File: config.mk
export PLATFORM = asap7
export DESIGN_NAME = inst_fetch_unit_flat
export DESIGN_NICKNAME = d
export VERILOG_FILES = /design/src/rtl/fetch_pkg.sv /design/src/rtl/inst_fetch_unit_if.sv /design/src/rtl/fetch_queue.sv /design/src/rtl/inst_fetch_unit.sv /design/src/flat_wrapper.sv
export SDC_FILE = /design/constraint.sdc
export NUM_CORES = 1
export LEC_CHECK = 0
export ABC_AREA = 1
export BUFFER_PORTS_ARGS = -buffer_cell BUFx2_ASAP7_75t_R
export CORE_MARGIN = 1.2
export CORE_UTILIZATION = 53
export CORNER = BC
export DETAILED_ROUTE_END_ITERATION = 6
export GPL_TIMING_DRIVEN = 1
export PLACE_DENSITY = 0.76
export SLEW_MARGIN = 20
export SYNTH_ARGS = -nofsm -noshare
export SYNTH_HDL_FRONTEND = slang
export SYNTH_SLANG_ARGS = --single-unit
File: constraint.sdc
# times in ps, capacitances in fF
create_clock -name clk -period 225 [get_ports clk]
set_input_delay 11.25 -clock clk [delete_from_list [all_inputs] [get_ports clk]]
set_output_delay 11.25 -clock clk [all_outputs]
set_load 0.5 [all_outputs]
File: src/rtl/fetch_pkg.sv
// Shared types and constants for the instruction fetch unit and its prefetch queue.
package fetch_pkg;
    typedef enum logic [1:0] {
        RUN  = 2'd0,
        HOLD = 2'd1,
        STOP = 2'd2
    } fetch_state_t;

    localparam logic [31:0] INST_NOP         = 32'h0;
    localparam logic [31:0] DEFAULT_RESET_PC = 32'h0000_0000;
    localparam int          ENTRY_W          = 64;

    typedef struct packed {
        logic [31:0] pc;
        logic [31:0] inst;
    } fetch_entry_t;

    function automatic logic [31:0] word_align(input logic [31:0] addr);
        return {addr[31:2], 2'b00};
    endfunction
endpackage

File: src/rtl/inst_fetch_unit_if.sv
// Fetch bus: instruction-memory read port, redirect request and decode handshake.
interface inst_fetch_unit_if;
    logic [31:0] imem_addr;
    logic [31:0] imem_data;
    logic        redirect;
    logic [31:0] redirect_pc;
    logic        if_valid;
    logic        if_ready;
    logic [31:0] if_inst;
    logic [31:0] if_pc;

    modport master (
        output imem_addr,
        input  imem_data,
        input  redirect,
        input  redirect_pc,
        output if_valid,
        input  if_ready,
        output if_inst,
        output if_pc
    );

    modport slave (
        input  imem_addr,
        output imem_data,
        output redirect,
        output redirect_pc,
        input  if_valid,
        output if_ready,
        input  if_inst,
        input  if_pc
    );
endinterface

File: src/rtl/fetch_queue.sv
// Generic synchronous FIFO with flush; head is read combinationally from storage.
// Latency: a push is visible at head the cycle after. Backpressure: push ignored when full, pop when empty.
// Flush dominates push and pop in the same cycle.
module fetch_queue #(
    parameter int DEPTH = 4,
    parameter int WIDTH = 64
) (
    input  logic             clk,
    input  logic             reset,
    input  logic             push,
    input  logic             pop,
    input  logic             flush,
    input  logic [WIDTH-1:0] din,
    output logic [WIDTH-1:0] head,
    output logic             empty,
    output logic             full
);
    localparam int AW = $clog2(DEPTH);

    logic [WIDTH-1:0] mem [DEPTH];
    logic [AW-1:0]    wr_ptr;
    logic [AW-1:0]    rd_ptr;
    logic [AW:0]      count;
    logic             do_push;
    logic             do_pop;

    assign empty   = (count == '0);
    assign full    = (count == (AW+1)'(DEPTH));
    assign do_push = push && !full;
    assign do_pop  = pop && !empty;
    assign head    = mem[rd_ptr];

    always_ff @(posedge clk or negedge reset) begin
        if (!reset) begin
            wr_ptr <= '0;
            rd_ptr <= '0;
            count  <= '0;
        end else if (flush) begin
            wr_ptr <= '0;
            rd_ptr <= '0;
            count  <= '0;
        end else begin
            if (do_push) wr_ptr <= wr_ptr + 1'b1;
            if (do_pop)  rd_ptr <= rd_ptr + 1'b1;
            count <= count + {{AW{1'b0}}, do_push} - {{AW{1'b0}}, do_pop};
        end
    end

    // Storage needs no reset: count gates everything read from it.
    always_ff @(posedge clk) begin
        if (do_push && !flush) mem[wr_ptr] <= din;
    end
endmodule

File: src/rtl/inst_fetch_unit.sv
// Fetch unit: owns fetch_pc, prefetches {pc, inst} into a queue and serves decode via if_valid/if_ready.
// Latency: fetch to if_valid 1 cycle; redirect target valid 2 cycles after the pulse.
// Backpressure: if_ready low fills the queue, then fetch holds; FETCH_PERF_CNT_EN adds perf counters.
module inst_fetch_unit
    import fetch_pkg::*;
#(
    parameter logic [31:0] RESET_PC    = DEFAULT_RESET_PC,
    parameter int          INST_WORDS  = 60,
    parameter int          QUEUE_DEPTH = 4
) (
    input  logic              clk,
    input  logic              reset,
    inst_fetch_unit_if.master fetch_bus,
    output logic              fetch_fault
`ifdef FETCH_PERF_CNT_EN
    ,
    output logic [31:0]       perf_fetched,
    output logic [31:0]       perf_stall
`endif
);
    localparam logic [29:0] WORD_LIMIT = 30'(INST_WORDS);

    fetch_state_t       state;
    fetch_state_t       state_nxt;
    logic [31:0]        fetch_pc;
    logic               push;
    logic               pop;
    logic               q_empty;
    logic               q_full;
    logic               in_range;
    fetch_entry_t       push_entry;
    fetch_entry_t       head_entry;
    logic [ENTRY_W-1:0] head_raw;

    assign in_range   = (fetch_pc[31:2] < WORD_LIMIT);
    assign push_entry = '{pc: fetch_pc, inst: fetch_bus.imem_data};
    assign head_entry = fetch_entry_t'(head_raw);

    assign fetch_bus.imem_addr = fetch_pc;
    assign fetch_bus.if_valid  = !q_empty;
    assign fetch_bus.if_inst   = q_empty ? INST_NOP : head_entry.inst;
    assign fetch_bus.if_pc     = q_empty ? 32'h0 : head_entry.pc;
    assign fetch_fault         = (state == STOP);

    // A redirect cancels any pop, even with if_ready high.
    assign pop = !q_empty && fetch_bus.if_ready && !fetch_bus.redirect;

    always_comb begin
        state_nxt = state;
        push      = 1'b0;
        if (fetch_bus.redirect) begin
            state_nxt = RUN;
        end else begin
            case (state)
                RUN: begin
                    if (q_full) begin
                        if (!pop) state_nxt = HOLD;
                    end else if (!in_range) begin
                        state_nxt = STOP;
                    end else begin
                        push = 1'b1;
                    end
                end
                HOLD:    if (pop) state_nxt = RUN;
                STOP:    state_nxt = STOP;
                default: state_nxt = RUN;
            endcase
        end
    end

    always_ff @(posedge clk or negedge reset) begin
        if (!reset) begin
            state    <= RUN;
            fetch_pc <= RESET_PC;
        end else begin
            state <= state_nxt;
            if (fetch_bus.redirect) fetch_pc <= word_align(fetch_bus.redirect_pc);
            else if (push)          fetch_pc <= fetch_pc + 32'd4;
        end
    end

    fetch_queue #(
        .DEPTH (QUEUE_DEPTH),
        .WIDTH (ENTRY_W)
    ) u_queue (
        .clk   (clk),
        .reset (reset),
        .push  (push),
        .pop   (pop),
        .flush (fetch_bus.redirect),
        .din   (push_entry),
        .head  (head_raw),
        .empty (q_empty),
        .full  (q_full)
    );

`ifdef FETCH_PERF_CNT_EN
    // Counters saturate and survive redirects; only reset clears them.
    always_ff @(posedge clk or negedge reset) begin
        if (!reset) begin
            perf_fetched <= '0;
            perf_stall   <= '0;
        end else begin
            if (push && perf_fetched != '1) perf_fetched <= perf_fetched + 32'd1;
            if ((state == HOLD || state == STOP) && perf_stall != '1) perf_stall <= perf_stall + 32'd1;
        end
    end
`endif
endmodule
File: src/flat_wrapper.sv
// flat-port wrapper written by rule: the top's interface ports become plain ports
module inst_fetch_unit_flat import fetch_pkg::*;
#(
    parameter logic [31:0] RESET_PC    = DEFAULT_RESET_PC,
    parameter int          INST_WORDS  = 60,
    parameter int          QUEUE_DEPTH = 4
)
  (clk, reset, fetch_fault, fetch_bus_imem_addr, fetch_bus_imem_data, fetch_bus_redirect, fetch_bus_redirect_pc, fetch_bus_if_valid, fetch_bus_if_ready, fetch_bus_if_inst, fetch_bus_if_pc);
  inst_fetch_unit_if fetch_bus_i ();
  input  logic clk;
  input  logic reset;
  output logic fetch_fault;
  output wire logic [$bits(fetch_bus_i.imem_addr)-1:0] fetch_bus_imem_addr;
  input wire logic [$bits(fetch_bus_i.imem_data)-1:0] fetch_bus_imem_data;
  input wire logic [$bits(fetch_bus_i.redirect)-1:0] fetch_bus_redirect;
  input wire logic [$bits(fetch_bus_i.redirect_pc)-1:0] fetch_bus_redirect_pc;
  output wire logic [$bits(fetch_bus_i.if_valid)-1:0] fetch_bus_if_valid;
  input wire logic [$bits(fetch_bus_i.if_ready)-1:0] fetch_bus_if_ready;
  output wire logic [$bits(fetch_bus_i.if_inst)-1:0] fetch_bus_if_inst;
  output wire logic [$bits(fetch_bus_i.if_pc)-1:0] fetch_bus_if_pc;
  assign fetch_bus_imem_addr = fetch_bus_i.imem_addr;
  assign fetch_bus_i.imem_data = fetch_bus_imem_data;
  assign fetch_bus_i.redirect = fetch_bus_redirect;
  assign fetch_bus_i.redirect_pc = fetch_bus_redirect_pc;
  assign fetch_bus_if_valid = fetch_bus_i.if_valid;
  assign fetch_bus_i.if_ready = fetch_bus_if_ready;
  assign fetch_bus_if_inst = fetch_bus_i.if_inst;
  assign fetch_bus_if_pc = fetch_bus_i.if_pc;
  inst_fetch_unit #(.RESET_PC(RESET_PC), .INST_WORDS(INST_WORDS), .QUEUE_DEPTH(QUEUE_DEPTH)) u_core (.clk(clk), .reset(reset), .fetch_bus(fetch_bus_i), .fetch_fault(fetch_fault));
endmodule
==> metrics.md, run 1 <==
| Metric | Value |
|---|---|
| Critical setup path kind | `flip-flop to output pin` |
| Die Y | `~21 µm` |
| Failing checks | `negative setup slack` |
| Final slew viol count | `0` |
| Status | `finished, violations left` |
| Initial core utilization | `~54%` |
| Worst slew pin tran | `142 ps` |
| Worst Path Arrival | `approximately 240 ps` |
| Skew final | `about 6.1 ps` |
| # fillers | `approximately 1500` |
| Antenna Nets Post-Route | `0` |
| Drt drc | `0` |
| TritonCTS clock tree | `built` |
| First-pass GRT wire length | `around 7.2 mm` |
| Vias per inst | `about 7.4` |
| Post-Place Cell Area | `approximately 210 µm²` |
| Root buffer cell | `BUFx4` |
| HPWL after DPL | `between 2 and 2.5 mm` |
| Worst reg-to-reg setup slack | `-25 ps` |
| Power per Cell Area | `around 23000 nW/µm²` |
| Sequential fraction of the synthesis area | `46.0%` |
| Most frequent cells after synthesis | `437 x AO21x1, 248 x DFFHQNx1, 155 x OAI21x1, 120 x NOR2x1, 93 x BUFx2` |
| Max Cap Viol | `0` |
| Fraction of layout cells with a size suffix above 1 | `around two fifths` |
| CP endpoint kind | `output pin` |
| Gp weighted congestion | `between 0.5 and 0.6` |
| Multi-input logic area | `around 91 µm²` |
| Cell variety after synth | `30` |
| M4 WL post-DR | `about 650 µm` |
| Total Power | `around 5.7 mW` |
| Unrepaired setup endpoints after global routing | `yes` |
| Die area | `between 400 and 500 µm²` |
| Clk pin slew, worst setup/hold paths | `roughly 12 ps` |
| Total CTS buffers | `34` |
| Final setup margin | `-27.7 ps` |
| Highest Clock Rate | `just under 4000 MHz` |
| P_leak | `between 150 and 200 nW` |
| Min-Delay Path Class | `primary input to flip-flop` |
| Skew-Pair Late Insertion Delay | `slightly above 70 ps` |
| Mapped Cells | `around 1400` |
| Final core utilization | `72.6%` |
| CTS H-Tree Depth | `2` |
| Post-Layout Inst Area | `~250 µm²` |
| Row count | `69` |
| Final Hold Vio Count | `0` |
| Max IR drop VDD | `7.08 mV` |
| Synth top area cells | `DFFHQNx1 38%, AO21x1 20%, OAI21x1 9.6%` |
| Routed WL | `a little over 5 mm` |
| M3 Wirelength | `2.65 mm` |
| Wirelength per Cell | `between 2 and 2.5 µm` |
| Die W | `~21 µm` |
| Num Clock Sinks | `between 200 and 300` |
| Top cell type's share of synthesized area | `a little under two fifths` |
| Total GRT Usage | `between 10 and 15%` |
| Worst Path Required | `approximately 210 ps` |
| Async SR Flop Fraction | `~14%` |
| Yosys Warn Count | `1` |
| Core box area | `between 300 and 400 µm²` |
| Area Overhead vs Synth | `34.6%` |
| Count leader, synth | `AO21x1` |
| Via Count | `around 16000` |
| 1st-iter DRT viols | `about 190` |
| Startpoint types | `flip-flop` |
| M2 WL | `around 1.6 mm` |
| Synth Register Bits | `~290` |
| Largest net degree at the start of global routing | `64` |
| Final setup fails | `between 300 and 400` |
| Vias in the first global route | `around 14000` |
| Nets@finish | `between 2000 and 2500` |
| I/O pin total | `between 150 and 200` |
| Final setup TNS | `-4736 ps` |
| FF+latch area | `87.1 µm²` |
| Hold slack | `2.81 ps` |
| Post-synth top flop | `DFFHQNx1` |
| Area leader, netlist | `DFFHQNx1` |
| Syn Area/Cell | `~0.14 µm²` |
| Cell area after synthesis | `189 µm²` |
| Number of diodes | `0` |
| Worst slew margin | `a little under three fifths` |
| Overflow after GRT | `0` |
| Post-route clock period utilization | `112%` |
| Max FO, Critical Path | `63` |
| Port bufs | `roughly 160` |
| Crit path time final | `about 250 ps` |
| Maximum clock path buffer count | `3` |
| First-pass iteration count of the detailed router | `5` |
==> critical path, stage by stage, from the launching register on <==
cell and delay, ps:
DFFASRHQNx1 49, BUFx12 32, AO21x1 26, AO21x1 17
AOI21x1 10, BUFx3 15
==> timing repair <==
action / 4_1_cts / 5_1_grt
gates cloned: 19 / 27
setup buffers: 15 / 39
resized for setup: 105 / 173
setup endpoints to repair: 155 / 321
pin swaps: 38 / 42
hold endpoints to repair: 206 / 0
hold buffers: 258 / 0
==> sequential cells by signal, indices dropped and copies added, names as in the netlist <==
signal	cells
u_core.u_queue.count	3
u_core.state	2
u_core.u_queue.rd_ptr	2
u_core.fetch_bus.imem_addr	30
u_core.u_queue.wr_ptr	2
u_core.u_queue.mem	248
==> final cells by class <==
type / count / share of cell area, %
inverters: 84 / 1.64
multi-input cells: 898 / 35.9
flip-flops and latches: 287 / 34.2
repair inverters: 4 / 0.109
repair buffers: 600 / 22.9
tie cells: 43 / 0.738
clock buffers: 49 / 2.87
well taps: 138 / 1.58
clock inverters: 4 / 0.103
==> per-stage QoR <==
| stage | setup slack, ps | std cells |
|---|---|---|
| CTS | -16.7 | 2043 |
| detailed placement | -0.606 | 1698 |
| floorplan | -8.42 | 1434 |
| global placement | 2.09 | 1698 |
| finish | -27.7 | 2107 |
| global route | -35.2 | 2107 |
==> where the power goes <==
| group | switching, mW | internal [mW] |
|---|---|---|
| registers | 0.0308 | 1.90 |
| logic | 1.10 | 1.22 |
| clock network | 0.682 | 0.811 |
==> final timing paths <==
kind                                                            start                                          to  cells past startpoint
setup / recovery                 u_core.u_queue.rd_ptr[1]$_DFFE_PN0P_                       fetch_bus_if_inst[19]                      5
hold / removal                               fetch_bus_redirect_pc[6]   u_core.fetch_bus.imem_addr[6]$_DFFE_PN0P_                      6
setup reg to reg           u_core.fetch_bus.imem_addr[27]$_DFFE_PN0P_         u_core.u_queue.mem[1][42]$_DFFE_PP_                     12
hold reg to reg                   u_core.u_queue.mem[3][53]$_DFFE_PP_         u_core.u_queue.mem[3][53]$_DFFE_PP_                      1
max in group asynchronous                                       reset        u_core.u_queue.wr_ptr[0]$_DFFE_PN0P_                      5
min in group asynchronous                                       reset  u_core.fetch_bus.imem_addr[17]$_DFFE_PN0P_                      5
==> cell families after synthesis <==
group,Yosys count,synth area share [%]
xor gates and xnor gates,4,0.339
AOI/OAI and AO/OA,665,34.2
buffers and inverters,206,7.74
other,2,0.0462
DFF,287,46.0
and+or+nand+nor,228,11.6
adders and majority gates,1,0.108
==> metal layers <==
metal | GRT usage [%] | part of all wire (%)
M2 | 27.0 | 32
M3 | 26.1 | 52
M4 | 3.29 | 13
M5 | 2.54 | 2.8
M6 | 0 | 0
M7 | 0 | 0
==> placed cells by master (no fill, tap or decap), types with 39 or more instances in the layout <==
master / n
AO21x1: 437
AOI21x1: 65
BUFx2: 384
BUFx3: 121
BUFx6f: 48
DFFASRHQNx1: 39
DFFHQNx1: 248
INVx1: 71
NOR2x1: 63
NOR2x2: 70
OAI21x1: 155
TIEHIx1: 39
No activity file was read; power rests on OpenSTA's default activity.
==> run 2: changes to the inputs <==
- SETUP_SLACK_MARGIN: default -> 10.0
==> run 2 against run 1 <==
Compared with the run above:
- the flow still finishes with violations (negative setup slack)
- via count rose by 0.84%
- sequential share of layout area is 0.30 points lower
- setup slack better by 1.0 ps
- final cell count increased by 0.38%
- utilization increased by 0.64 points
- fmax rose by 0.42%
- sequential power about the same
- register-to-register slack better by 9 ps
- sequential cell count is the same
- highest routed layer unchanged
- non-clock buffer count is 3 higher
==> metrics.md, run 2 (synthesized netlist as in run 1, its figures left out) <==
| Metric | Value |
|---|---|
| Most common cell after layout, fill and taps aside | `AO21x1 (unchanged)` |
| Die area | `454 µm² (unchanged)` |
| Reg2reg start | `u_core.fetch_bus.imem_addr[14]$_DFFE_PN0P_ (was u_core.fetch_bus.imem_addr[27]$_DFFE_PN0P_)` |
| Max Used Layer | `M5 (unchanged)` |
| Core box area | `351 µm² (unchanged)` |
| Most frequent cells in the layout | `437 x AO21x1, 390 x BUFx2, 248 x DFFHQNx1 (was 437 x AO21x1, 384 x BUFx2, 248 x DFFHQNx1)` |
| Final setup TNS | `-2028 ps (was -4736 ps)` |
| M2 WL | `1.65 mm (was 1.60 mm)` |
| Area Overhead vs Synth | `35.8% (was 34.6%)` |
| CTS H-Tree Depth | `2 (unchanged)` |
| Wirelength per Cell | `2.41 µm (was 2.39 µm)` |
| Final slew viol count | `0 (unchanged)` |
| 1st-iter DRT viols | `326 (was 189)` |
| RR Endpoint | `u_core.u_queue.mem[3][51]$_DFFE_PP_ (was u_core.u_queue.mem[1][42]$_DFFE_PP_)` |
| Die Y | `21.3 µm (unchanged)` |
| Unrepaired setup endpoints after global routing | `yes (unchanged)` |
| Min-Delay Path Class | `primary input to flip-flop (unchanged)` |
| HPWL after DPL | `2.53 mm (was 2.48 mm)` |
| Nets@finish | `2024 (was 2021)` |
| First-pass GRT wire length | `7.20 mm (was 7.19 mm)` |
| Crit path time final | `252 ps (was 253 ps)` |
| Worst slew margin | `59.7% (was 55.5%)` |
| Hold slack | `2.53 ps (was 2.81 ps)` |
| Maximum clock path buffer count | `3 (unchanged)` |
| Hold Path Sink | `u_core.u_queue.mem[0][7]$_DFFE_PP_ (was u_core.fetch_bus.imem_addr[6]$_DFFE_PN0P_)` |
| Final core utilization | `73.2% (was 72.6%)` |
| Final Hold Vio Count | `0 (unchanged)` |
| Total CTS buffers | `35 (was 34)` |
| Total GRT Usage | `12.1% (about the same)` |
| Post-route clock period utilization | `112% (about the same)` |
| DP Cell Count | `1693 (was 1698)` |
| Overflow after GRT | `0 (unchanged)` |
| Startpoint types | `flip-flop (unchanged)` |
| Worst reg-to-reg setup slack | `-16 ps (was -25 ps)` |
| Skew-Pair Late Insertion Delay | `73 ps (was 71 ps)` |
| Hold path start | `fetch_bus_imem_data[7] (was fetch_bus_redirect_pc[6])` |
| Fraction of layout cells with a size suffix above 1 | `40.3% (was 40.7%)` |
| Via Count | `15700 (was 15500)` |
| Row count | `69 (unchanged)` |
| Drt drc | `0 (unchanged)` |
| Max FO, Critical Path | `21 (was 63)` |
| M3 Wirelength | `2.64 mm (was 2.65 mm)` |
| Gp weighted congestion | `0.548 (was 0.544)` |
| Vias per inst | `7.40 (was 7.37)` |
| Final setup fails | `167 (was 313)` |
| M4 WL post-DR | `630 µm (was 650 µm)` |
| Vias in the first global route | `13800 (was 14100)` |
| Largest Register | `u_core.u_queue.mem (unchanged)` |
| Max IR drop VDD | `10.6 mV (was 7.08 mV)` |
| CP endpoint kind | `output pin (unchanged)` |
| Critical setup path kind | `flip-flop to output pin (unchanged)` |
| Antenna Nets Post-Route | `0 (unchanged)` |
| Worst Path Arrival | `240 ps (was 241 ps)` |
| FF-to-FF path depth | `12 (unchanged)` |
| I/O pin total | `166 (unchanged)` |
| Failing checks | `negative setup slack (unchanged)` |
| Number of diodes | `0 (unchanged)` |
| Max Cap Viol | `0 (unchanged)` |
| Routed WL | `5.09 mm (was 5.04 mm)` |
| Num Clock Sinks | `287 (unchanged)` |
| First-pass iteration count of the detailed router | `4 (was 5)` |
| TritonCTS clock tree | `built (unchanged)` |
| Root buffer cell | `BUFx4 (unchanged)` |
| Pre-CTS setup slack | `-4.19 ps (was -0.606 ps)` |
| Die W | `21.3 µm (unchanged)` |
| Clk pin slew, worst setup/hold paths | `12 ps (about the same)` |
| Max reg flops | `248 (unchanged)` |
| Highest Clock Rate | `3970 MHz (was 3960 MHz)` |
| Final cell count without fillers | `2115 (was 2107)` |
| Port bufs | `159 (unchanged)` |
| P_leak | `191 nW (was 188 nW)` |
| Worst Path Required | `214 ps (about the same)` |
| Worst slew pin tran | `129 ps (was 142 ps)` |
| Status | `finished, violations left (unchanged)` |
| Largest net degree at the start of global routing | `40 (was 64)` |
| Initial core utilization | `53.9% (unchanged)` |
| Skew final | `6.32 ps (was 6.12 ps)` |
| Power per Cell Area | `22500 nW/µm² (about the same)` |
| Worst hold path cell count | `7 (was 6)` |
| Final setup margin | `-26.6 ps (was -27.7 ps)` |
[run 2: cell count changes in the layout (fill, tap and decap cells not counted), sizes merged]
cell,before,now
BUF,649,658
INV,92,91
[run 2: layer usage]
layer	track usage, %	vias up
M1	-	5752
M2	27.0	8474
M3	26.3	1256
M4	2.80	172
M5	2.71	0
M6	0	0
M7	0	-
[run 2: power by group]
| group | internal, mW | switching [mW] |
|---|---|---|
| sequential | 1.90 | 0.0346 |
| clock | 0.900 | 0.704 |
| combinational | 1.17 | 1.07 |
[run 2: final cells by class]
| class | instances | area (µm²) |
|---|---|---|
| repair inverters | 3 | 0.277 |
| clock buffers | 55 | 8.12 |
| repair buffers | 603 | 60.8 |
| tie cells | 43 | 1.88 |
| fillers | 1446 | 94.0 |
| well taps | 138 | 4.02 |
| flip-flops and latches | 287 | 87.1 |
| multi-input cells | 898 | 90.5 |
| clock inverters | 4 | 0.292 |
| inverters | 84 | 4.13 |
[run 2: metrics by stage]
stage | power, mW | area (µm²)
3_3_place_gp | 3.67 | 206
5_1_grt | 5.93 | 257
2_1_floorplan | 2.99 | 192
6_report | 5.78 | 257
4_1_cts | 5.58 | 242
3_5_place_dp | 3.67 | 206
[run 2: worst max-delay path by stage]
| stage | startpoint | to | slack, ps | cells past startpoint |
|---|---|---|---|---|
| after floorplan | u_core.u_queue.count[1]$_DFF_PN0_ | u_core.u_queue.count[2]$_DFF_PN0_ | -7 | 11 |
| after global placement | u_core.fetch_bus.imem_addr[13]$_DFFE_PN0P_ | u_core.u_queue.mem[1][12]$_DFFE_PP_ | -3 | 9 |
| after detailed placement | u_core.state[1]$_DFFE_PN0P_ | u_core.u_queue.mem[0][11]$_DFFE_PP_ | -4 | 9 |
| after CTS | u_core.u_queue.rd_ptr[0]$_DFFE_PN0P_ | fetch_bus_if_pc[2] | -22 | 5 |
| after global routing | u_core.u_queue.rd_ptr[0]$_DFFE_PN0P_ | fetch_bus_if_pc[21] | -33 | 6 |
| final | u_core.u_queue.rd_ptr[0]$_DFFE_PN0P_ | fetch_bus_if_inst[15] | -27 | 6 |
[run 2: critical path, cell delays in order, from the launching register on]
cell and delay, ps:
DFFASRHQNx1 52, BUFx6f 25, BUFx12f 17, AO21x1 19, AO21x1 17, AOI21x1 11, BUFx3 17
[run 2: repair_timing]
action | 4_1_cts | 5_1_grt
gates resized for setup | 128 | 175
cloned | 24 | 33
hold endpoints to repair | 206 | 0
setup buffers | 21 | 27
hold buffers | 258 | 0
pin swaps | 54 | 56
endpoints found under the setup margin | 298 | 341
